The PDK used here is ASAP7 with modified .lib files: the timing, capacitance and power values were changed, while the .lef, .gds and wire RC files are unchanged. All results below are for the modified .lib, and differ from what the original PDK gives.

## config.mk

```make
export PLATFORM = asap7
export DESIGN_NAME = id_ex_pipe
export DESIGN_NICKNAME = d
export VERILOG_FILES = /design/src/rtl/id_ex_pipe.sv
export SDC_FILE = /design/constraint.sdc
export NUM_CORES = 1
export LEC_CHECK = 0
export ABC_AREA = 1
export ABC_CLOCK_PERIOD_IN_PS = 490
export BUFFER_PORTS_ARGS = -buffer_cell BUFx2_ASAP7_75t_R
export CORE_UTILIZATION = 40
export CORNER = WC
export DETAILED_ROUTE_END_ITERATION = 16
export GPL_TIMING_DRIVEN = 0
export MAX_ROUTING_LAYER = M5
export PLACE_DENSITY = 0.68
export SYNTH_ARGS = -nofsm -noshare
export SYNTH_HDL_FRONTEND = slang
export SYNTH_SLANG_ARGS = --single-unit
export WC_NLDM_LIB_FILES = /design/modified/asap7sc7p5t_AO_RVT_SS_nldm_211120.lib /design/modified/asap7sc7p5t_INVBUF_RVT_SS_nldm_220122.lib /design/modified/asap7sc7p5t_OA_RVT_SS_nldm_211120.lib /design/modified/asap7sc7p5t_SIMPLE_RVT_SS_nldm_211120.lib /design/modified/asap7sc7p5t_SEQ_RVT_SS_nldm_220123.lib
```

## constraint.sdc

```tcl
# times in ps, capacitances in fF
create_clock -name clk -period 490 [get_ports clk]
set_input_delay 73.5 -clock clk [delete_from_list [all_inputs] [get_ports clk]]
set_output_delay 73.5 -clock clk [all_outputs]
set_load 10 [all_outputs]
```

## src/rtl/id_ex_pipe.sv

```systemverilog
// id_ex_pipe: architectural register file, ID/EX register and a WB_DEPTH-stage
// destination delay line that scoreboards in-flight writers for RAW hazards.
// Optional feature macro: ID_EX_BYPASS_EN (write-through read of wb_data; the
// write stage is then excluded from the hazard check).
module id_ex_pipe #(
    parameter int unsigned DATA_W     = 16,
    parameter int unsigned REG_ADDR_W = 3,
    parameter int unsigned CTRL_W     = 16,
    parameter int unsigned WB_DEPTH   = 3
) (
    input  logic                  clk,
    input  logic                  rst,
    input  logic                  in_valid,
    output logic                  in_ready,
    input  logic                  stall,
    input  logic                  flush,
    input  logic [REG_ADDR_W-1:0] in_rs_sel,
    input  logic [REG_ADDR_W-1:0] in_rt_sel,
    input  logic [REG_ADDR_W-1:0] in_rd,
    input  logic                  in_reg_wrt,
    input  logic [CTRL_W-1:0]     in_ctrl,
    input  logic [DATA_W-1:0]     in_imm,
    input  logic [DATA_W-1:0]     in_pc,
    input  logic [DATA_W-1:0]     wb_data,
    output logic                  out_valid,
    output logic [DATA_W-1:0]     out_rs_data,
    output logic [DATA_W-1:0]     out_rt_data,
    output logic [DATA_W-1:0]     out_imm,
    output logic [DATA_W-1:0]     out_pc,
    output logic [CTRL_W-1:0]     out_ctrl,
    output logic [REG_ADDR_W-1:0] out_rd,
    output logic                  out_reg_wrt,
    output logic                  hazard,
    output logic                  wb_en,
    output logic [REG_ADDR_W-1:0] wb_sel
);

    localparam int unsigned NUM_REGS = 2 ** REG_ADDR_W;
`ifdef ID_EX_BYPASS_EN
    // The write stage is forwarded, so it never needs to block a reader.
    localparam int unsigned HAZ_DEPTH = WB_DEPTH - 1;
`else
    localparam int unsigned HAZ_DEPTH = WB_DEPTH;
`endif

    logic [DATA_W-1:0]     rf [NUM_REGS];
    logic [WB_DEPTH-1:0]   stg_valid;
    logic [WB_DEPTH-1:0]   stg_wrt;
    logic [REG_ADDR_W-1:0] stg_rd [WB_DEPTH];
    logic [DATA_W-1:0]     rs_rd;
    logic [DATA_W-1:0]     rt_rd;
    logic                  raw_hit;
    logic                  s1_hold;
    logic                  s1_load;

    // Stage 1 is the ID/EX register; the last stage drives the write port.
    assign out_valid   = stg_valid[0];
    assign out_reg_wrt = stg_wrt[0];
    assign out_rd      = stg_rd[0];
    assign wb_en       = stg_valid[WB_DEPTH-1] & stg_wrt[WB_DEPTH-1];
    assign wb_sel      = stg_rd[WB_DEPTH-1];

    // Scoreboard: any tracked in-flight writer matching either source select.
    always_comb begin
        raw_hit = 1'b0;
        for (int k = 0; k < int'(HAZ_DEPTH); k++) begin
            if (stg_valid[k] && stg_wrt[k] &&
                (stg_rd[k] == in_rs_sel || stg_rd[k] == in_rt_sel)) begin
                raw_hit = 1'b1;
            end
        end
    end

    assign hazard   = in_valid & raw_hit;
    assign in_ready = ~rst & (flush | (~stall & ~hazard));

    // Flush overrides stall; a held S1 sends a bubble down to S2.
    assign s1_hold = ~flush & stall;
    assign s1_load = ~flush & ~stall & ~hazard & in_valid;

    // Register-file read ports, optionally write-through from the WB port.
    always_comb begin
        rs_rd = rf[in_rs_sel];
        rt_rd = rf[in_rt_sel];
`ifdef ID_EX_BYPASS_EN
        if (wb_en && wb_sel == in_rs_sel) begin
            rs_rd = wb_data;
        end
        if (wb_en && wb_sel == in_rt_sel) begin
            rt_rd = wb_data;
        end
`endif
    end

    // ID/EX register and destination delay line.
    always_ff @(posedge clk) begin
        if (rst) begin
            stg_valid <= '0;
            stg_wrt   <= '0;
            for (int k = 0; k < int'(WB_DEPTH); k++) begin
                stg_rd[k] <= '0;
            end
            out_rs_data <= '0;
            out_rt_data <= '0;
            out_imm     <= '0;
            out_pc      <= '0;
            out_ctrl    <= '0;
        end else begin
            for (int k = 1; k < int'(WB_DEPTH); k++) begin
                if (k == 1 && s1_hold) begin
                    stg_valid[k] <= 1'b0;
                    stg_wrt[k]   <= 1'b0;
                    stg_rd[k]    <= '0;
                end else begin
                    stg_valid[k] <= stg_valid[k-1];
                    stg_wrt[k]   <= stg_wrt[k-1];
                    stg_rd[k]    <= stg_rd[k-1];
                end
            end
            if (s1_load) begin
                stg_valid[0] <= 1'b1;
                stg_wrt[0]   <= in_reg_wrt;
                stg_rd[0]    <= in_rd;
                out_rs_data  <= rs_rd;
                out_rt_data  <= rt_rd;
                out_imm      <= in_imm;
                out_pc       <= in_pc;
                out_ctrl     <= in_ctrl;
            end else if (!s1_hold) begin
                stg_valid[0] <= 1'b0;
                stg_wrt[0]   <= 1'b0;
                stg_rd[0]    <= '0;
                out_rs_data  <= '0;
                out_rt_data  <= '0;
                out_imm      <= '0;
                out_pc       <= '0;
                out_ctrl     <= '0;
            end
        end
    end

    // Register file write port; contents survive reset, no write on a reset edge.
    always_ff @(posedge clk) begin
        if (!rst && wb_en) begin
            rf[wb_sel] <= wb_data;
        end
    end

endmodule
```

## asap7_excerpts/config.mk

```make
# Excerpt of asap7/config.mk
# A value set with ?= is a default, which the design's own settings replace.
export DONT_USE_CELLS          = *x1p*_ASAP7* *xp*_ASAP7*
export DONT_USE_CELLS          += SDF* ICG*
export PLACE_DENSITY ?= 0.60
export MIN_ROUTING_LAYER       ?= M2
export MIN_CLK_ROUTING_LAYER   ?= M4
export MAX_ROUTING_LAYER       ?= M7
```

## asap7_excerpts/tech.lef

```lef
# Excerpt of asap7/lef/asap7_tech_1x_201209.lef
LAYER M1
  TYPE ROUTING ;
  DIRECTION VERTICAL ;
  PITCH 0.036 ;
  WIDTH 0.018 ;
END M1
LAYER M2
  TYPE ROUTING ;
  DIRECTION HORIZONTAL ;
  WIDTH 0.018 ;
  PITCH 0.045 0.036 ;
END M2
LAYER M3
  TYPE ROUTING ;
  DIRECTION VERTICAL ;
  PITCH 0.036 ;
  WIDTH 0.018 ;
END M3
LAYER M4
  TYPE ROUTING ;
  DIRECTION HORIZONTAL ;
  PITCH 0.048 ;
  WIDTH 0.024 ;
END M4
LAYER M5
  TYPE ROUTING ;
  DIRECTION VERTICAL ;
  PITCH 0.048 ;
  WIDTH 0.024 ;
END M5
LAYER M6
  TYPE ROUTING ;
  DIRECTION HORIZONTAL ;
  PITCH 0.064 ;
  WIDTH 0.032 ;
END M6
LAYER M7
  TYPE ROUTING ;
  DIRECTION VERTICAL ;
  PITCH 0.064 ;
  WIDTH 0.032 ;
  TYPE ROUTING ;
  DIRECTION VERTICAL ;
END M7
# Excerpt of asap7/lef/asap7sc7p5t_28_R_1x_220121a.lef
SITE asap7sc7p5t
  CLASS CORE ;
  SIZE 0.054 BY 0.270 ;
END asap7sc7p5t
```

## asap7_excerpts/setRC.tcl

```tcl
# Excerpt of asap7/setRC.tcl
# kohm/um and fF/um, for estimates until the routed wires are extracted.
set_layer_rc -layer M2 -resistance 4.62311E-02 -capacitance 1.84542E-01
set_layer_rc -layer M3 -resistance 3.63251E-02 -capacitance 1.53955E-01
set_layer_rc -layer M4 -resistance 2.03083E-02 -capacitance 1.89434E-01
set_layer_rc -layer M5 -resistance 1.93005E-02 -capacitance 1.71593E-01
set_layer_rc -layer M6 -resistance 1.18619E-02 -capacitance 1.76146E-01
set_layer_rc -layer M7 -resistance 1.25311E-02 -capacitance 1.47030E-01
set_wire_rc -signal -resistance 3.23151E-02 -capacitance 1.73323E-01
set_wire_rc -clock -resistance 5.13971E-02 -capacitance 1.44549E-01
```

## asap7_excerpts/modified/cells.lib

```liberty
/* modified .lib (not the original values) */
/* Excerpt of the modified library that the flow read. Cells: for some kinds of gate, the type with
   the most total area after synthesis of the first run. Some cells of the worst setup path after
   synthesis of the first run are included. Some of that path's arcs have their delay table, with
   only the index points near the path's slews and loads. Where several tables fit an arc's edges,
   the slowest sets its delay; tables that set no delay on this path are left out. Further tables
   are examples, with their first few index points only. All files have the units and conditions of
   the first. Other cells, attributes and tables are omitted. */
/* /design/modified/asap7sc7p5t_AO_RVT_SS_nldm_211120.lib (modified) */
library (asap7sc7p5t_AO_RVT_SS_nldm_211120) {
  delay_model : table_lookup;
  capacitive_load_unit (1,ff);
  leakage_power_unit : "1pW";
  time_unit : "1ps";
  voltage_unit : "1V";
  input_threshold_pct_fall : 50;
  input_threshold_pct_rise : 50;
  nom_voltage : 0.63;
  output_threshold_pct_fall : 50;
  output_threshold_pct_rise : 50;
  slew_lower_threshold_pct_fall : 10;
  slew_lower_threshold_pct_rise : 10;
  slew_upper_threshold_pct_fall : 90;
  slew_upper_threshold_pct_rise : 90;
  lu_table_template (delay_template_7x7_x1) {
    variable_1 : input_net_transition;
    variable_2 : total_output_net_capacitance;
  }
  power_lut_template (power_template_7x7_x1) {
    variable_1 : input_transition_time;
    variable_2 : total_output_net_capacitance;
  }
  cell (AO21x1_ASAP7_75t_R) {
    area : 0.08748;
    leakage_power () {
      value : 2521;
    }
    pin (Y) {
      direction : output;
      function : "(A1 * A2) + (B)";
      timing () {
        related_pin : "A1";
        timing_sense : positive_unate;
        timing_type : combinational;
        cell_rise (delay_template_7x7_x1) {
          index_1 ("5, 10, 20");
          index_2 ("0.72, 1.44");
          values ( \
            "28.21, 34.2128", \
            "29.6536, 35.66", \
            "32.4456, 38.4129" \
          );
        }
      }
      internal_power () {
        related_pin : "B";
        when : "(!A1 * !A2)";
        rise_power (power_template_7x7_x1) {
          index_1 ("5, 10, 20");
          index_2 ("0.72, 1.44");
          values ( \
            "0.120548, 0.124503", \
            "0.117057, 0.121164", \
            "0.110636, 0.114271" \
          );
        }
      }
    }
    pin (A1) {
      direction : input;
      capacitance : 0.581392;
    }
    pin (A2) {
      direction : input;
      capacitance : 0.596925;
    }
    pin (B) {
      direction : input;
      capacitance : 0.597929;
    }
  }
}
/* /design/modified/asap7sc7p5t_INVBUF_RVT_SS_nldm_220122.lib (modified) */
library (asap7sc7p5t_INVBUF_RVT_SS_nldm_211120) {
  lu_table_template (delay_template_7x7_x1) {
    variable_1 : input_net_transition;
    variable_2 : total_output_net_capacitance;
  }
  cell (BUFx2_ASAP7_75t_R) {
    area : 0.0729;
    leakage_power () {
      value : 2979.72;
    }
    pin (Y) {
      direction : output;
      function : "A";
    }
    pin (A) {
      direction : input;
      capacitance : 0.56728;
    }
  }
  cell (BUFx3_ASAP7_75t_R) {
    area : 0.08748;
    pin (Y) {
      direction : output;
      function : "A";
      timing () {
        related_pin : "A";
        timing_sense : positive_unate;
        timing_type : combinational;
        cell_fall (delay_template_7x7_x1) {
          index_1 ("5, 10");
          index_2 ("5.76, 11.52");
          values ( \
            "27.7583, 35.9335", \
            "29.0762, 37.27" \
          );
        }
      }
    }
    pin (A) {
      direction : input;
      capacitance : 0.658232;
    }
  }
  cell (INVx1_ASAP7_75t_R) {
    area : 0.04374;
    leakage_power () {
      value : 756.659;
    }
    pin (Y) {
      direction : output;
      function : "!A";
      timing () {
        related_pin : "A";
        timing_sense : negative_unate;
        timing_type : combinational;
        cell_rise (delay_template_7x7_x1) {
          index_1 ("10, 20");
          index_2 ("0.72, 1.44, 2.88, 5.76, 11.52, 23.04");
          values ( \
            "11.5884, 16.2608, 25.4342, 43.6596, 80.0792, 152.926", \
            "15.0579, 19.8285, 29.0224, 47.2264, 83.6408, 156.535" \
          );
        }
      }
    }
    pin (A) {
      direction : input;
      capacitance : 0.480376;
    }
  }
}
/* /design/modified/asap7sc7p5t_OA_RVT_SS_nldm_211120.lib (modified) */
library (asap7sc7p5t_OA_RVT_SS_nldm_211120) {
  lu_table_template (delay_template_7x7_x1) {
    variable_1 : input_net_transition;
    variable_2 : total_output_net_capacitance;
  }
  power_lut_template (power_template_7x7_x1) {
    variable_1 : input_transition_time;
    variable_2 : total_output_net_capacitance;
  }
  cell (OA21x2_ASAP7_75t_R) {
    area : 0.10206;
    leakage_power () {
      value : 4916.49;
    }
    pin (Y) {
      direction : output;
      function : "(A1 * B) + (A2 * B)";
      internal_power () {
        related_pin : "B";
        when : "(!A1 * A2)";
        rise_power (power_template_7x7_x1) {
          index_1 ("5, 10");
          index_2 ("1.44, 2.88");
          values ( \
            "0.163808, 0.171004", \
            "0.161516, 0.168459" \
          );
        }
      }
    }
    pin (A1) {
      direction : input;
      capacitance : 0.487355;
    }
    pin (A2) {
      direction : input;
      capacitance : 0.515778;
    }
    pin (B) {
      direction : input;
      capacitance : 0.505028;
    }
  }
  cell (OAI21x1_ASAP7_75t_R) {
    area : 0.11664;
    pin (Y) {
      direction : output;
      function : "(!A1 * !A2) + (!B)";
      timing () {
        related_pin : "A1";
        timing_sense : negative_unate;
        timing_type : combinational;
        cell_rise (delay_template_7x7_x1) {
          index_1 ("10, 20");
          index_2 ("0.72, 1.44");
          values ( \
            "12.7226, 16.3062", \
            "15.0523, 18.6449" \
          );
        }
      }
    }
    pin (A1) {
      direction : input;
      capacitance : 0.976828;
    }
    pin (A2) {
      direction : input;
      capacitance : 0.830649;
    }
    pin (B) {
      direction : input;
      capacitance : 1.10918;
    }
  }
}
/* /design/modified/asap7sc7p5t_SIMPLE_RVT_SS_nldm_211120.lib (modified) */
library (asap7sc7p5t_SIMPLE_RVT_SS_nldm_211120) {
  lu_table_template (delay_template_7x7_x1) {
    variable_1 : input_net_transition;
    variable_2 : total_output_net_capacitance;
  }
  cell (AND2x2_ASAP7_75t_R) {
    area : 0.08748;
    leakage_power () {
      value : 3952.31;
    }
    pin (Y) {
      direction : output;
      function : "(A * B)";
      timing () {
        related_pin : "A";
        timing_sense : positive_unate;
        timing_type : combinational;
        cell_rise (delay_template_7x7_x1) {
          index_1 ("5, 10");
          index_2 ("1.44, 2.88, 5.76");
          values ( \
            "28.0483, 33.6723, 43.5778", \
            "29.4617, 35.0829, 44.9954" \
          );
        }
      }
    }
    pin (A) {
      direction : input;
      capacitance : 0.483296;
    }
    pin (B) {
      direction : input;
      capacitance : 0.529619;
    }
  }
  cell (NAND2x1_ASAP7_75t_R) {
    area : 0.08748;
    leakage_power () {
      value : 2029.6;
    }
    pin (Y) {
      direction : output;
      function : "(!A) + (!B)";
      timing () {
        related_pin : "B";
        timing_sense : negative_unate;
        timing_type : combinational;
        cell_fall (delay_template_7x7_x1) {
          index_1 ("20, 40");
          index_2 ("0.72, 1.44");
          values ( \
            "9.96618, 12.6445", \
            "12.8642, 16.5421" \
          );
        }
      }
    }
    pin (A) {
      direction : input;
      capacitance : 0.832409;
    }
    pin (B) {
      direction : input;
      capacitance : 0.832;
    }
  }
  cell (NOR2x1_ASAP7_75t_R) {
    area : 0.08748;
    leakage_power () {
      value : 1514.83;
    }
    pin (Y) {
      direction : output;
      function : "(!A * !B)";
    }
    pin (A) {
      direction : input;
      capacitance : 0.893195;
    }
    pin (B) {
      direction : input;
      capacitance : 0.907871;
    }
  }
  cell (NOR3x1_ASAP7_75t_R) {
    area : 0.16038;
    pin (Y) {
      direction : output;
      function : "(!A * !B * !C)";
      timing () {
        related_pin : "C";
        timing_sense : negative_unate;
        timing_type : combinational;
        cell_fall (delay_template_7x7_x1) {
          index_1 ("10, 20");
          index_2 ("0.72, 1.44");
          values ( \
            "12.4883, 15.1906", \
            "15.0004, 17.7062" \
          );
        }
      }
    }
    pin (A) {
      direction : input;
      capacitance : 1.17482;
    }
    pin (B) {
      direction : input;
      capacitance : 1.13881;
    }
    pin (C) {
      direction : input;
      capacitance : 1.09595;
    }
  }
  cell (OR2x2_ASAP7_75t_R) {
    area : 0.08748;
    leakage_power () {
      value : 2024.85;
    }
    pin (Y) {
      direction : output;
      function : "(A) + (B)";
      timing () {
        related_pin : "A";
        timing_sense : positive_unate;
        timing_type : combinational;
        cell_rise (delay_template_7x7_x1) {
          index_1 ("5, 10, 20");
          index_2 ("1.44, 2.88");
          values ( \
            "25.1795, 30.3012", \
            "26.9971, 32.114", \
            "30.4411, 35.5448" \
          );
        }
      }
    }
    pin (A) {
      direction : input;
      capacitance : 0.463573;
    }
    pin (B) {
      direction : input;
      capacitance : 0.477085;
    }
  }
  cell (XNOR2x2_ASAP7_75t_R) {
    area : 0.16038;
    leakage_power () {
      value : 4198.35;
    }
    pin (Y) {
      direction : output;
      function : "(A * B) + (!A * !B)";
      timing () {
        related_pin : "B";
        timing_sense : negative_unate;
        timing_type : combinational;
        when : "!A";
        cell_rise (delay_template_7x7_x1) {
          index_1 ("20, 40");
          index_2 ("1.44, 2.88");
          values ( \
            "38.8281, 43.1685", \
            "43.4964, 47.8442" \
          );
        }
      }
    }
    pin (A) {
      direction : input;
      capacitance : 0.983388;
    }
    pin (B) {
      direction : input;
      capacitance : 0.936082;
    }
  }
}
/* /design/modified/asap7sc7p5t_SEQ_RVT_SS_nldm_220123.lib (modified) */
library (asap7sc7p5t_SEQ_RVT_SS_nldm_220123) {
  lu_table_template (delay_template_7x7) {
    variable_1 : input_net_transition;
    variable_2 : total_output_net_capacitance;
  }
  power_lut_template (passive_power_template_7x1) {
    variable_1 : input_transition_time;
  }
  cell (DFFHQNx1_ASAP7_75t_R) {
    area : 0.2916;
    leakage_power () {
      value : 4439.02;
    }
    pin (QN) {
      direction : output;
      function : "IQN";
      timing () {
        related_pin : "CLK";
        timing_sense : non_unate;
        timing_type : rising_edge;
        cell_rise (delay_template_7x7) {
          index_1 ("5, 10, 20");
          index_2 ("0.72, 1.44");
          values ( \
            "48.2255, 53.5743", \
            "49.4903, 54.8355", \
            "52.0665, 57.4083" \
          );
        }
      }
    }
    pin (CLK) {
      direction : input;
      capacitance : 0.393041;
      internal_power () {
        when : "(!D * !QN)";
        fall_power (passive_power_template_7x1) {
          index_1 ("5, 10");
          values ( \
            "0.722083, 0.718718" \
          );
        }
      }
    }
    pin (D) {
      direction : input;
      capacitance : 0.461759;
    }
    ff (IQN,IQNN) {
      clocked_on : "CLK";
      next_state : "!D";
    }
  }
}
```

(results with the modified .lib)
After elaboration in Yosys (flattened, before gate mapping)
Memory sizes are Yosys's and may differ from the RTL's.
Cells that the tools add are included.
- bits in registers: 86
- bits in writable memories: 137
- input port bits: 79
- logic and storage cells: 84
- memories: 2
- memory list (name ; words ; width ; rd ports ; clocked after Yosys merged registers in ; write ports ; RTL line ; RTL):
    rf ; 8 ; 16 ; 2 ; 0 ; 1 ; 46 ; logic [DATA_W-1:0] rf [NUM_REGS];
    stg_rd ; 3 ; 3 ; 3 ; 0 ; 3 ; 49 ; logic [REG_ADDR_W-1:0] stg_rd [WB_DEPTH];
- equality and inequality tests: 7
- mux-type cells: 34
- bitwise logic cells: 18
- reductions and logical operators: 12
- operators with widths (kind ; number):
    16-bit 2-to-1 mux ; 6
    1-bit 2-to-1 mux ; 23
    3-bit equality test ; 6
    3-bit 2-to-1 mux ; 5
    1-bit bitwise AND ; 8
    1-bit logical AND ; 7
    1-bit OR ; 6
    1-bit inverter ; 4
    1-bit logical OR ; 3
    2-bit by 1-bit != test with 1-bit output (second input constant) ; 1
    2-bit OR reduction ; 1
    1-bit zero test ; 1

Longest topological paths before layout
Gate-level depths: netlist of the first run.
- depth after elaboration: 15
- gate-level depth with buffers: 11
- mapped depth without buffers: 9

Worst setup path after synthesis of the first run
OpenSTA, ideal clock, no wires.
- path type: input -> output
- from: in in_rs_sel[2]
- to: out in_ready
- arrival time: 310.3 ps
- data required time: 416.5 ps
- slack: 106.2 ps
- stages: 9
- path buffers: 1
- cells stage by stage: BUFx3 > XNOR2x2 > NOR3x1 > OA21x2 > OAI21x1 > NAND2x1 > INVx1 > OAI21x1 > INVx1
- longest elaborated chain between the ends: 11
- RTL lines (element ; RTL line ; RTL):
    from (decl) ; 17 ; input logic [REG_ADDR_W-1:0] in_rs_sel,
    3-bit equality test ; 68 ; (stg_rd[k] == in_rs_sel || stg_rd[k] == in_rt_sel)) begin
    1-bit logical OR ; 68 ;
    1-bit logical AND ; 67 ; if (stg_valid[k] && stg_wrt[k] &&
    1-bit 2-to-1 mux (2 in series) ; 67 ;
    1-bit 2-to-1 mux (*) ; 67 ;
    1-bit bitwise AND (*) ; 74 ; assign hazard = in_valid & raw_hit;
    1-bit inverter (*) ; 75 ; assign in_ready = ~rst & (flush | (~stall & ~hazard));
    1-bit bitwise AND (*) ; 75 ;
    1-bit OR (*) ; 75 ;
    1-bit bitwise AND (*) ; 75 ;
    to (decl) ; 14 ; output logic in_ready,
Mark *: on every way between the ends. The rest lies on a longest branch, timed or not.

The excerpt's cells in the synthesized netlist of the first run
- instances and area (cell type ; number ; area of all instances (sq um)):
    DFFHQNx1 ; 223 ; 65.027
    AO21x1 ; 234 ; 20.470
    OA21x2 ; 159 ; 16.228
    NOR2x1 ; 152 ; 13.297
    OAI21x1 ; 93 ; 10.848
    NAND2x1 ; 90 ; 7.873
    INVx1 ; 158 ; 6.911
    BUFx2 ; 65 ; 4.738
    XNOR2x2 ; 18 ; 2.887
    OR2x2 ; 30 ; 2.624
    BUFx3 ; 23 ; 2.012
    AND2x2 ; 18 ; 1.575
    NOR3x1 ; 6 ; 0.962
    other types (6) ; 49 ; 6.255
    total ; 1318 ; 161.707

Worst setup path after synthesis of the first run, arc by arc
OpenSTA, ideal clock, no wires.
- path type: input -> output
- arrival at the input port: 73.5 ps
- arc by arc (cell type ; timing arc ; edge in and out ; slew at the input (ps) ; load (fF) ; arc delay (ps) ; arrival at the output (ps)):
    BUFx3 ; A -> Y ; fall -> fall ; 0.0 ; 8.22 ; 29.9 ; 103.4
    XNOR2x2 ; B -> Y ; fall -> rise ; 28.1 ; 1.06 ; 39.6 ; 143.0
    NOR3x1 ; C -> Y ; rise -> fall ; 14.4 ; 0.52 ; 12.8 ; 155.8
    OA21x2 ; A2 -> Y ; fall -> fall ; 14.3 ; 0.97 ; 28.4 ; 184.3
    OAI21x1 ; A1 -> Y ; fall -> rise ; 12.0 ; 1.31 ; 16.1 ; 200.4
    NAND2x1 ; B -> Y ; rise -> fall ; 23.6 ; 1.39 ; 13.1 ; 213.5
    INVx1 ; A -> Y ; fall -> rise ; 14.9 ; 0.83 ; 14.0 ; 227.5
    OAI21x1 ; A2 -> Y ; rise -> fall ; 17.0 ; 0.48 ; 10.0 ; 237.6
    INVx1 ; A -> Y ; fall -> rise ; 16.2 ; 10.00 ; 72.7 ; 310.3
- arrival time: 310.3 ps
- data required time: 416.5 ps
- slack: 106.2 ps

(results with the modified .lib)
==> impl_metrics.csv, run 1 <==
group,metric,value,unit
floorplanning,core_area,400,µm²
yosys,synth_warnings,1,
yosys,ys_seq_area_frac,0.402,
yosys,synth_comb_area_leader,"compound AO/OA/AOI/OAI gates",
floorplanning,initial_utilization,0.404,
clocking,clkSinkCount,223,
detailed_routing,drc,0,
grt,grt_pass1_wl,6430,µm
placement,dpl.cell_count,1632,
layout,drive_gt1_frac,0.401,
placement,gp_congestion,0.697,
grt,m2_usage,0.252,
critical_path,end_kind,"output port",
critical_path,crit_type,"reg -> out",
clocking,clk-insertion-delay-late,121,ps
layout,regArea,65.0,µm²
grt,grt_max_degree,13,
detailed_routing,drtIter0Drc,241,
timing,period_share,0.951,
critical_path,ff2ff_setup_slack,141,ps
yosys,yosys.area.top_type_share,0.402,
critical_path,crit_fanout,4,
timing,drv_slew,0,
yosys,synth_xor_area_frac,0.0179,
critical_path,startpoint_type,"flop",
yosys,synth_seq_cells,223,
yosys,syn-instance-count,1318,
hold_path,min-delay-path-class,"in -> reg",
clocking,cts_root_buf,"BUFx4",
timing,worst_pin_slew,96.3,ps
detailed_routing,wire_per_inst,2.46,µm
clocking,cts_buffers,26,
detailed_routing,ant_nets,0,
timing,hold_viol,0,
grt,overflow,0,
critical_path,cp.arrival,392,ps
grt,grt_util_m3,0.212,
flow_run,cap_viol_max_count,0,
floorplanning,die-area,489,µm²
detailed_routing,dr_total_vias,12668,
timing,setup_tns,0,ps
yosys,synthAdderAreaFrac,0,
timing,finalCriticalPeriod,466,ps
grt,grt_usage,0.138,
floorplanning,die_y,22.1,µm
clocking,htreeDepth,1,
timing,rsz0062_at_grt,"no",
clocking,clkSlewWorstSetupHoldPaths,20,ps
yosys,synthSimpleGateAreaFrac,0.180,
power_and_ir_drop,p_leak,3750,nW
yosys,synth_top_area_cell,"DFFHQNx1",
layout,fillers,1993,
yosys,syn-num-nets,1397,
clocking,cts_tree,"built",
layout,nNetsFinal,1700,
power_and_ir_drop,ir_drop,2.61,mV
detailed_routing,avgViaCountPerCell,7.08,
layout,final_cell_count_no_fill,1789,
yosys,synth_compound_area_frac,0.309,
timing,fmax,2150,MHz
status,run_status,"completed",
grt,use_m4,0.0288,
timing,fin_skew,10.4,ps
yosys,synth_cell_types,19,
yosys,synth_top_cells_by_area,"DFFHQNx1 40%, AO21x1 13%, OA21x2 10%",
grt,top_usage_layer,"M2",
detailed_routing,drtPass1Iterations,4,
placement,numPortBuffers,166,
grt,grt_pass1_vias,11460,
placement,dp_hpwl,3060,µm
clocking,clk_path_buf_depth,3,
power_and_ir_drop,p_per_area,6650,nW/µm²
layout,num_antenna_cells,0,
layout,multi_input_area,82.1,µm²
floorplanning,rows,74,
floorplanning,ios,170,
yosys,syn_area,162,µm²
yosys,avgSynthCellArea,0.123,µm²
critical_path,cp.required,417,ps
detailed_routing,wl,4390,µm
floorplanning,die_x,22.1,µm
timing,max_slew_margin,0.699,
layout,area_growth,19.6,%
timing,finalSetupViolCount,0,
## report_power, final
part           switching, mW  leakage, nW  internal (mW)
combinational         0.0852         2620          0.107
sequential            0.0173          926          0.711
clock                  0.149          212          0.214
## worst max-delay path, cell delays in order (launching register included)
cell	delay, ps
DFFHQNx1	69
XNOR2x2	52
NOR3x1	15
OAI21x1	13
NAND2x1	15
OAI21x1	14
NAND2x1	16
INVx1	15
OAI21x1	13
INVx1	14
BUFx3	36
## layout make-up
| class | instances | area share |
|---|---|---|
| Sequential cell | 223 | 0.336 |
| Tap cell | 148 | 0.0223 |
| Clock inverter | 6 | 0.00204 |
| Timing Repair Buffer | 275 | 0.104 |
| Clock buffer | 42 | 0.0360 |
| Buffer | 96 | 0.0397 |
| Multi-Input combinational cell | 841 | 0.424 |
| Inverter | 158 | 0.0357 |
## sequential cells by signal, indices dropped and copies added (netlist names)
register and flops:
stg_rd 9, out_rt_data 16, stg_valid 3, out_ctrl 16
stg_wrt 3, out_rs_data 16, out_pc 16, out_imm 16
rf 128
## metrics by stage
step | hold WS, ps | instance area, µm² | utilization | setup WS, ps | total power, mW
after CTS | 0.0195 | 191 | 0.478 | 6.47 | 1.29
after global placement | 53.8 | 178 | 0.445 | 72.0 | 0.928
after global routing | 0.555 | 193 | 0.483 | 0.112 | 1.31
after floorplan | 52.0 | 162 | - | 106 | 0.895
final | 9.20 | 193 | 0.483 | 24.2 | 1.29
after detailed placement | 54.2 | 178 | 0.445 | 70.1 | 0.929
## layer usage
layer,wire length [µm],share of wire
M3,2050,0.47
M7,0,0
M2,1690,0.39
M5,116,0.026
M6,0,0
M4,535,0.12
## cells in the mapped netlist
cell type and instances:
NOR3x1 6, OR4x1 2, BUFx4f 8, OA22x2 17, AND2x2 18, XNOR2x2 18
BUFx2 65, OA21x2 159, BUFx3 23, OR2x2 30, OR3x1 12, OAI21x1 93
NAND2x2 1, DFFHQNx1 223, INVx1 158, NOR2x1 152, NAND2x1 90, NAND3x1 9
AO21x1 234
## path summary, 6_finish.rpt
check                    start            to  depth (start not counted)
setup / recovery  stg_rd[0][8]      in_ready                         10
hold / removal      wb_data[5]      rf[3][5]                          2
setup reg to reg  stg_rd[0][6]      rf[0][4]                          5
hold reg to reg   stg_valid[1]  stg_valid[2]                          1
## placed cells by master (no fill, tap or decap), types with 18 or more instances in the layout
cell type / instances
AND2x2: 18
AO21x1: 234
BUFx2: 339
BUFx3: 24
BUFx8: 33
DFFHQNx1: 223
INVx1: 162
NAND2x1: 90
NOR2x1: 152
OA21x2: 159
OAI21x1: 93
OR2x2: 30
XNOR2x2: 18
## timing repair
item | CTS | global route
setup buffers | 0 | 3
hold endpoints to repair | 57 | 25
hold buffers | 81 | 25
resized for setup | 0 | 1
setup endpoints to repair | 0 | 1
## cell families (layout without fill, tap and decap cells)
logic type / count (synthesis) / count (layout)
AOI/OAI and AO/OA: 503 / 503
xor gates and xnor gates: 18 / 18
buffers and inverters: 254 / 577
DFF: 223 / 223
and+or+nand+nor: 320 / 320
(Power assumes the default switching activity.)
==> run 2, diff against run 1 <==
--- a/config.mk
+++ b/config.mk
@@ -6,14 +6,17 @@
 export NUM_CORES = 1
 export LEC_CHECK = 0
 export ABC_AREA = 1
-export ABC_CLOCK_PERIOD_IN_PS = 490
+export ABC_CLOCK_PERIOD_IN_PS = 570
 export BUFFER_PORTS_ARGS = -buffer_cell BUFx2_ASAP7_75t_R
+export CELL_PAD_IN_SITES_DETAIL_PLACEMENT = 1
+export CELL_PAD_IN_SITES_GLOBAL_PLACEMENT = 2
 export CORE_UTILIZATION = 40
 export CORNER = WC
 export DETAILED_ROUTE_END_ITERATION = 16
 export GPL_TIMING_DRIVEN = 0
 export MAX_ROUTING_LAYER = M5
-export PLACE_DENSITY = 0.68
+export PLACE_DENSITY = 0.93
+export SKIP_LAST_GASP = 1
 export SYNTH_ARGS = -nofsm -noshare
 export SYNTH_HDL_FRONTEND = slang
 export SYNTH_SLANG_ARGS = --single-unit
==> constraint.sdc (replaced) <==
# times in ps, capacitances in fF
create_clock -name clk -period 570 [get_ports clk]
set_input_delay 85.5 -clock clk [delete_from_list [all_inputs] [get_ports clk]]
set_output_delay 85.5 -clock clk [all_outputs]
set_load 10 [all_outputs]
(results with the modified .lib)
==> impl_metrics.csv, run 2 (synthesis results as in run 1) <==
group,metric,value,unit
grt,grt_pass1_vias,11709,
critical_path,path_cells,"XNOR2x2 > NOR3x1 > OAI21x1 > NAND2x1 > OAI21x1 > NAND2x1 > INVx1 > OAI21x1 > INVx1 > BUFx2",
timing,finalSetupViolCount,0,
clocking,clkSinkCount,223,
timing,fmax,2010,MHz
layout,final_cell_count_no_fill,1727,
clocking,htreeDepth,1,
layout,final_cell_mix,"284 x BUFx2, 234 x AO21x1, 223 x DFFHQNx1",
clocking,cts_tree,"built",
clocking,post_cts.repair.setup_buffers,0,
layout,drive_gt1_frac,0.376,
critical_path,crit_top_cell,"OAI21x1",
timing,worst_pin_slew,101,ps
clocking,cts_root_buf,"BUFx4",
placement,dpl.cell_count,1632,
floorplanning,die_y,22.1,µm
critical_path,cp.arrival,411,ps
hold_path,min-delay-path-class,"in -> reg",
detailed_routing,drtIter0Drc,199,
layout,regMostFlops,"rf",
clocking,clk_path_buf_depth,3,
detailed_routing,drtPass1Iterations,5,
detailed_routing,drc,0,
timing,drv_slew,0,
power_and_ir_drop,p_leak,3620,nW
detailed_routing,drt-m2-wl,1860,µm
timing,period_share,0.871,
timing,setup_tns,0,ps
power_and_ir_drop,finalPower,1.06,mW
grt,grt_usage,0.148,
floorplanning,initial_utilization,0.404,
critical_path,cp_num_buf_inv,3,
detailed_routing,dr_total_vias,12473,
critical_path,end_kind,"output port",
detailed_routing,ant_nets,0,
floorplanning,ios,170,
floorplanning,die-area,489,µm²
critical_path,crit_family,"flip-flops",
critical_path,crit_type,"reg -> out",
floorplanning,core_area,400,µm²
critical_path,crit_fanout,5,
layout,nNetsFinal,1643,
status,run_status,"completed",
layout,area_growth,16.2,%
grt,overflow,0,
timing,fin_skew,12.0,ps
layout,num_antenna_cells,0,
layout,largest_reg_flops,128,
clocking,cts_buffers,25,
timing,hold_viol,0,
grt,grt_max_degree,13,
timing,rsz0062_at_grt,"no",
power_and_ir_drop,ir_drop,1.58,mV
layout,utilization,0.469,
detailed_routing,avgViaCountPerCell,7.22,
timing,max_slew_margin,0.684,
grt,grt_pass1_wl,6800,µm
layout,fillers,2699,
layout,layout_commonest_cell,"BUFx2",
detailed_routing,wl_m3,2240,µm
floorplanning,die_x,22.1,µm
clocking,clk-insertion-delay-late,121,ps
placement,numPortBuffers,166,
detailed_routing,wire_per_inst,2.72,µm
placement,dp_hpwl,3350,µm
detailed_routing,wl,4690,µm
critical_path,max_stage_delay,77,ps
timing,finalCriticalPeriod,496,ps
critical_path,startpoint_type,"flop",
floorplanning,rows,74,
flow_run,cap_viol_max_count,0,
power_and_ir_drop,p_per_area,5630,nW/µm²
placement,gp_congestion,0.683,
clocking,clkSlewWorstSetupHoldPaths,19,ps
detailed_routing,wl_m4,505,µm
critical_path,cp.required,485,ps
critical_path,crit_slowest_cell,"DFFHQNx1",
-- run 2: per-layer routing --
metal	GRT usage	vias up	share of wire
M1	-	4756	-
M2	0.269	6879	0.40
M3	0.236	731	0.48
M4	0.0279	107	0.11
M5	0.0171	0	0.019
M6	-	0	0
M7	-	-	0
-- run 2: report_power, final --
group,switching (mW),total [mW],leakage (nW),internal (mW)
registers,0.0155,0.628,926,0.612
logic,0.0736,0.165,2530,0.0885
clock network,0.120,0.265,167,0.145
-- run 2: final timing paths --
path                            slack, ps           end    startpoint  cells past startpoint
worst max-delay path                   74      in_ready  stg_rd[0][8]                     10
worst min-delay path                   11    stg_wrt[2]           rst                      3
worst max register to register        209     rf[0][13]  stg_rd[0][6]                      5
worst min register to register         55  stg_valid[2]  stg_valid[1]                      1
-- run 2: worst reg2reg max path, stage by stage (launching register included) --
cell and delay, ps:
DFFHQNx1 69, INVx1 25, OR4x1 76, NOR2x1 55, BUFx2 69, AO21x1 51
-- run 2: repair_timing --
action	CTS	global route
hold buffers	53	0
gates resized for setup	0	0
hold endpoints to repair	57	0
-- run 2: area by class of cell --
class | instances | area (µm²) | share of cell area
sequential | 223 | 65.0 | 0.346
timing repair buffer | 219 | 16.0 | 0.0850
tap | 148 | 4.32 | 0.0230
clock buffer | 33 | 5.44 | 0.0289
multi-input combinational | 841 | 82.1 | 0.437
clock inverter | 9 | 0.467 | 0.00248
inverter | 158 | 6.91 | 0.0368
buffer | 96 | 7.68 | 0.0409
-- run 2: per-stage QoR --
| step | cell area (µm²) | setup WS (ps) | hold WS (ps) |
|---|---|---|---|
| after floorplan | 162 | 162 | 52.0 |
| after global placement | 178 | 126 | 52.5 |
| after detailed placement | 178 | 122 | 54.4 |
| after CTS | 188 | 69.8 | 6.75 |
| after global routing | 188 | 55.1 | 1.15 |
| final | 188 | 73.6 | 10.7 |
==> run 3, diff against run 2 <==
--- a/config.mk
+++ b/config.mk
@@ -14,8 +14,8 @@
 export CORNER = WC
 export DETAILED_ROUTE_END_ITERATION = 16
 export GPL_TIMING_DRIVEN = 0
-export MAX_ROUTING_LAYER = M5
 export PLACE_DENSITY = 0.93
+export SETUP_SLACK_MARGIN = 2.0
 export SKIP_LAST_GASP = 1
 export SYNTH_ARGS = -nofsm -noshare
 export SYNTH_HDL_FRONTEND = slang
(results with the modified .lib)
==> impl_metrics.csv, run 3 (synthesis results as in run 1) <==
group,metric,value,unit
hold_path,min-delay-path-class,"in -> reg",
clocking,cts_tree,"built",
layout,nNetsFinal,1643,
critical_path,startpoint_type,"flop",
layout,area_growth,16.2,%
floorplanning,die_x,22.1,µm
clocking,htreeDepth,1,
clocking,cts_buffers,25,
layout,drive_gt1_frac,0.376,
placement,placed_area,178,µm²
timing,finalSetupViolCount,0,
timing,period_share,0.870,
status,run_status,"completed",
grt,grt_max_degree,13,
grt,grt_pass1_vias,11757,
placement,numPortBuffers,166,
critical_path,crit_top_cell,"OAI21x1",
floorplanning,die-area,489,µm²
critical_path,worstSetupStartpoint,"stg_rd[0][8]",
clocking,cts_hold_buf,53,
detailed_routing,ant_nets,0,
critical_path,r2r_cells,5,
critical_path,crit_fanout,5,
critical_path,end_kind,"output port",
detailed_routing,wire_per_inst,2.72,µm
grt,grt_usage,0.114,
layout,num_antenna_cells,0,
layout,final_cell_count_no_fill,1727,
layout,fin_area,188,µm²
floorplanning,core_area,400,µm²
power_and_ir_drop,p_per_area,5630,nW/µm²
hold_path,hold_depth,3,
layout,largest_reg_flops,128,
timing,fin_hold_ws,11.1,ps
detailed_routing,drtIter0Drc,206,
clocking,post_cts.repair.setup_buffers,0,
layout,layout_commonest_cell,"BUFx2",
critical_path,ff2ff_setup_slack,208,ps
placement,gp_congestion,0.609,
timing,fin_skew,12.2,ps
placement,dpl.cell_count,1632,
timing,setup_ws,74.0,ps
clocking,clkSlewWorstSetupHoldPaths,19,ps
timing,fmax,2020,MHz
placement,pre_cts_ws,122,ps
timing,rsz0062_at_grt,"no",
critical_path,r2r-end,"rf[0][13]",
placement,dp_hpwl,3350,µm
power_and_ir_drop,ir_drop,1.58,mV
clocking,clk-insertion-delay-late,121,ps
detailed_routing,drc,0,
flow_run,cap_viol_max_count,0,
grt,overflow,0,
critical_path,r2r-start,"stg_rd[0][6]",
clocking,cts_root_buf,"BUFx4",
clocking,clk_path_buf_depth,3,
layout,regMostFlops,"rf",
critical_path,crit_slowest_cell,"DFFHQNx1",
floorplanning,initial_utilization,0.404,
critical_path,max_stage_delay,77,ps
detailed_routing,wl,4700,µm
floorplanning,die_y,22.1,µm
power_and_ir_drop,p_leak,3620,nW
power_and_ir_drop,finalPower,1.06,mW
clocking,clkSinkCount,223,
hold_path,min_from,"rst",
timing,setup_tns,0,ps
timing,drv_slew,0,
timing,hold_viol,0,
floorplanning,ios,170,
critical_path,cp_num_buf_inv,3,
clocking,cts_resized,0,
detailed_routing,avgViaCountPerCell,7.30,
critical_path,cp.required,485,ps
timing,max_slew_margin,0.676,
detailed_routing,dr_total_vias,12609,
critical_path,crit_type,"reg -> out",
layout,final_cell_mix,"284 x BUFx2, 234 x AO21x1, 223 x DFFHQNx1",
floorplanning,rows,74,
timing,finalCriticalPeriod,496,ps
detailed_routing,drtPass1Iterations,4,
hold_path,holdPathEnd,"stg_wrt[2]",
critical_path,cp.arrival,410,ps
critical_path,path_cells,"XNOR2x2 > NOR3x1 > OAI21x1 > NAND2x1 > OAI21x1 > NAND2x1 > INVx1 > OAI21x1 > INVx1 > BUFx2",
grt,grt_pass1_wl,6790,µm
timing,worst_pin_slew,104,ps
critical_path,crit_family,"flip-flops",
layout,utilization,0.469,
## run 3: worst max path at each step
| stage | end | slack (ps) | cells past startpoint |
|---|---|---|---|
| after floorplan | in_ready | 162 | 9 |
| after CTS | in_ready | 70 | 10 |
| after global routing | in_ready | 55 | 10 |
| final | in_ready | 74 | 10 |
| after global placement | in_ready | 126 | 12 |
| after detailed placement | in_ready | 122 | 12 |
## run 3: metal layers
| metal | vias up | track usage | wire, µm |
|---|---|---|---|
| M7 | - | 0 | 0 |
| M6 | 0 | 0 | 0 |
| M5 | 0 | 0.0199 | 108 |
| M4 | 118 | 0.0290 | 522 |
| M3 | 773 | 0.234 | 2220 |
| M2 | 6962 | 0.268 | 1840 |
| M1 | 4756 | - | - |
## run 3: power by group
group	total [mW]	internal (mW)	switching [mW]
registers	0.628	0.612	0.0155
clock network	0.266	0.145	0.121
logic	0.164	0.0885	0.0733
## run 3: cell type report
cell class | instances | area [µm²]
Clock buffer | 33 | 5.44
Sequential cell | 223 | 65.0
Tap cell | 148 | 4.32
Multi-Input combinational cell | 841 | 82.1
Clock inverter | 9 | 0.467
Fill cell | 2699 | 212
Timing Repair Buffer | 219 | 16.0
Inverter | 158 | 6.91
Buffer | 96 | 7.68
## run 3: worst reg2reg max path, stage delays in order (launching register included)
cell and delay, ps:
DFFHQNx1 69, INVx1 25, OR4x1 76, NOR2x1 58, BUFx2 69, AO21x1 51
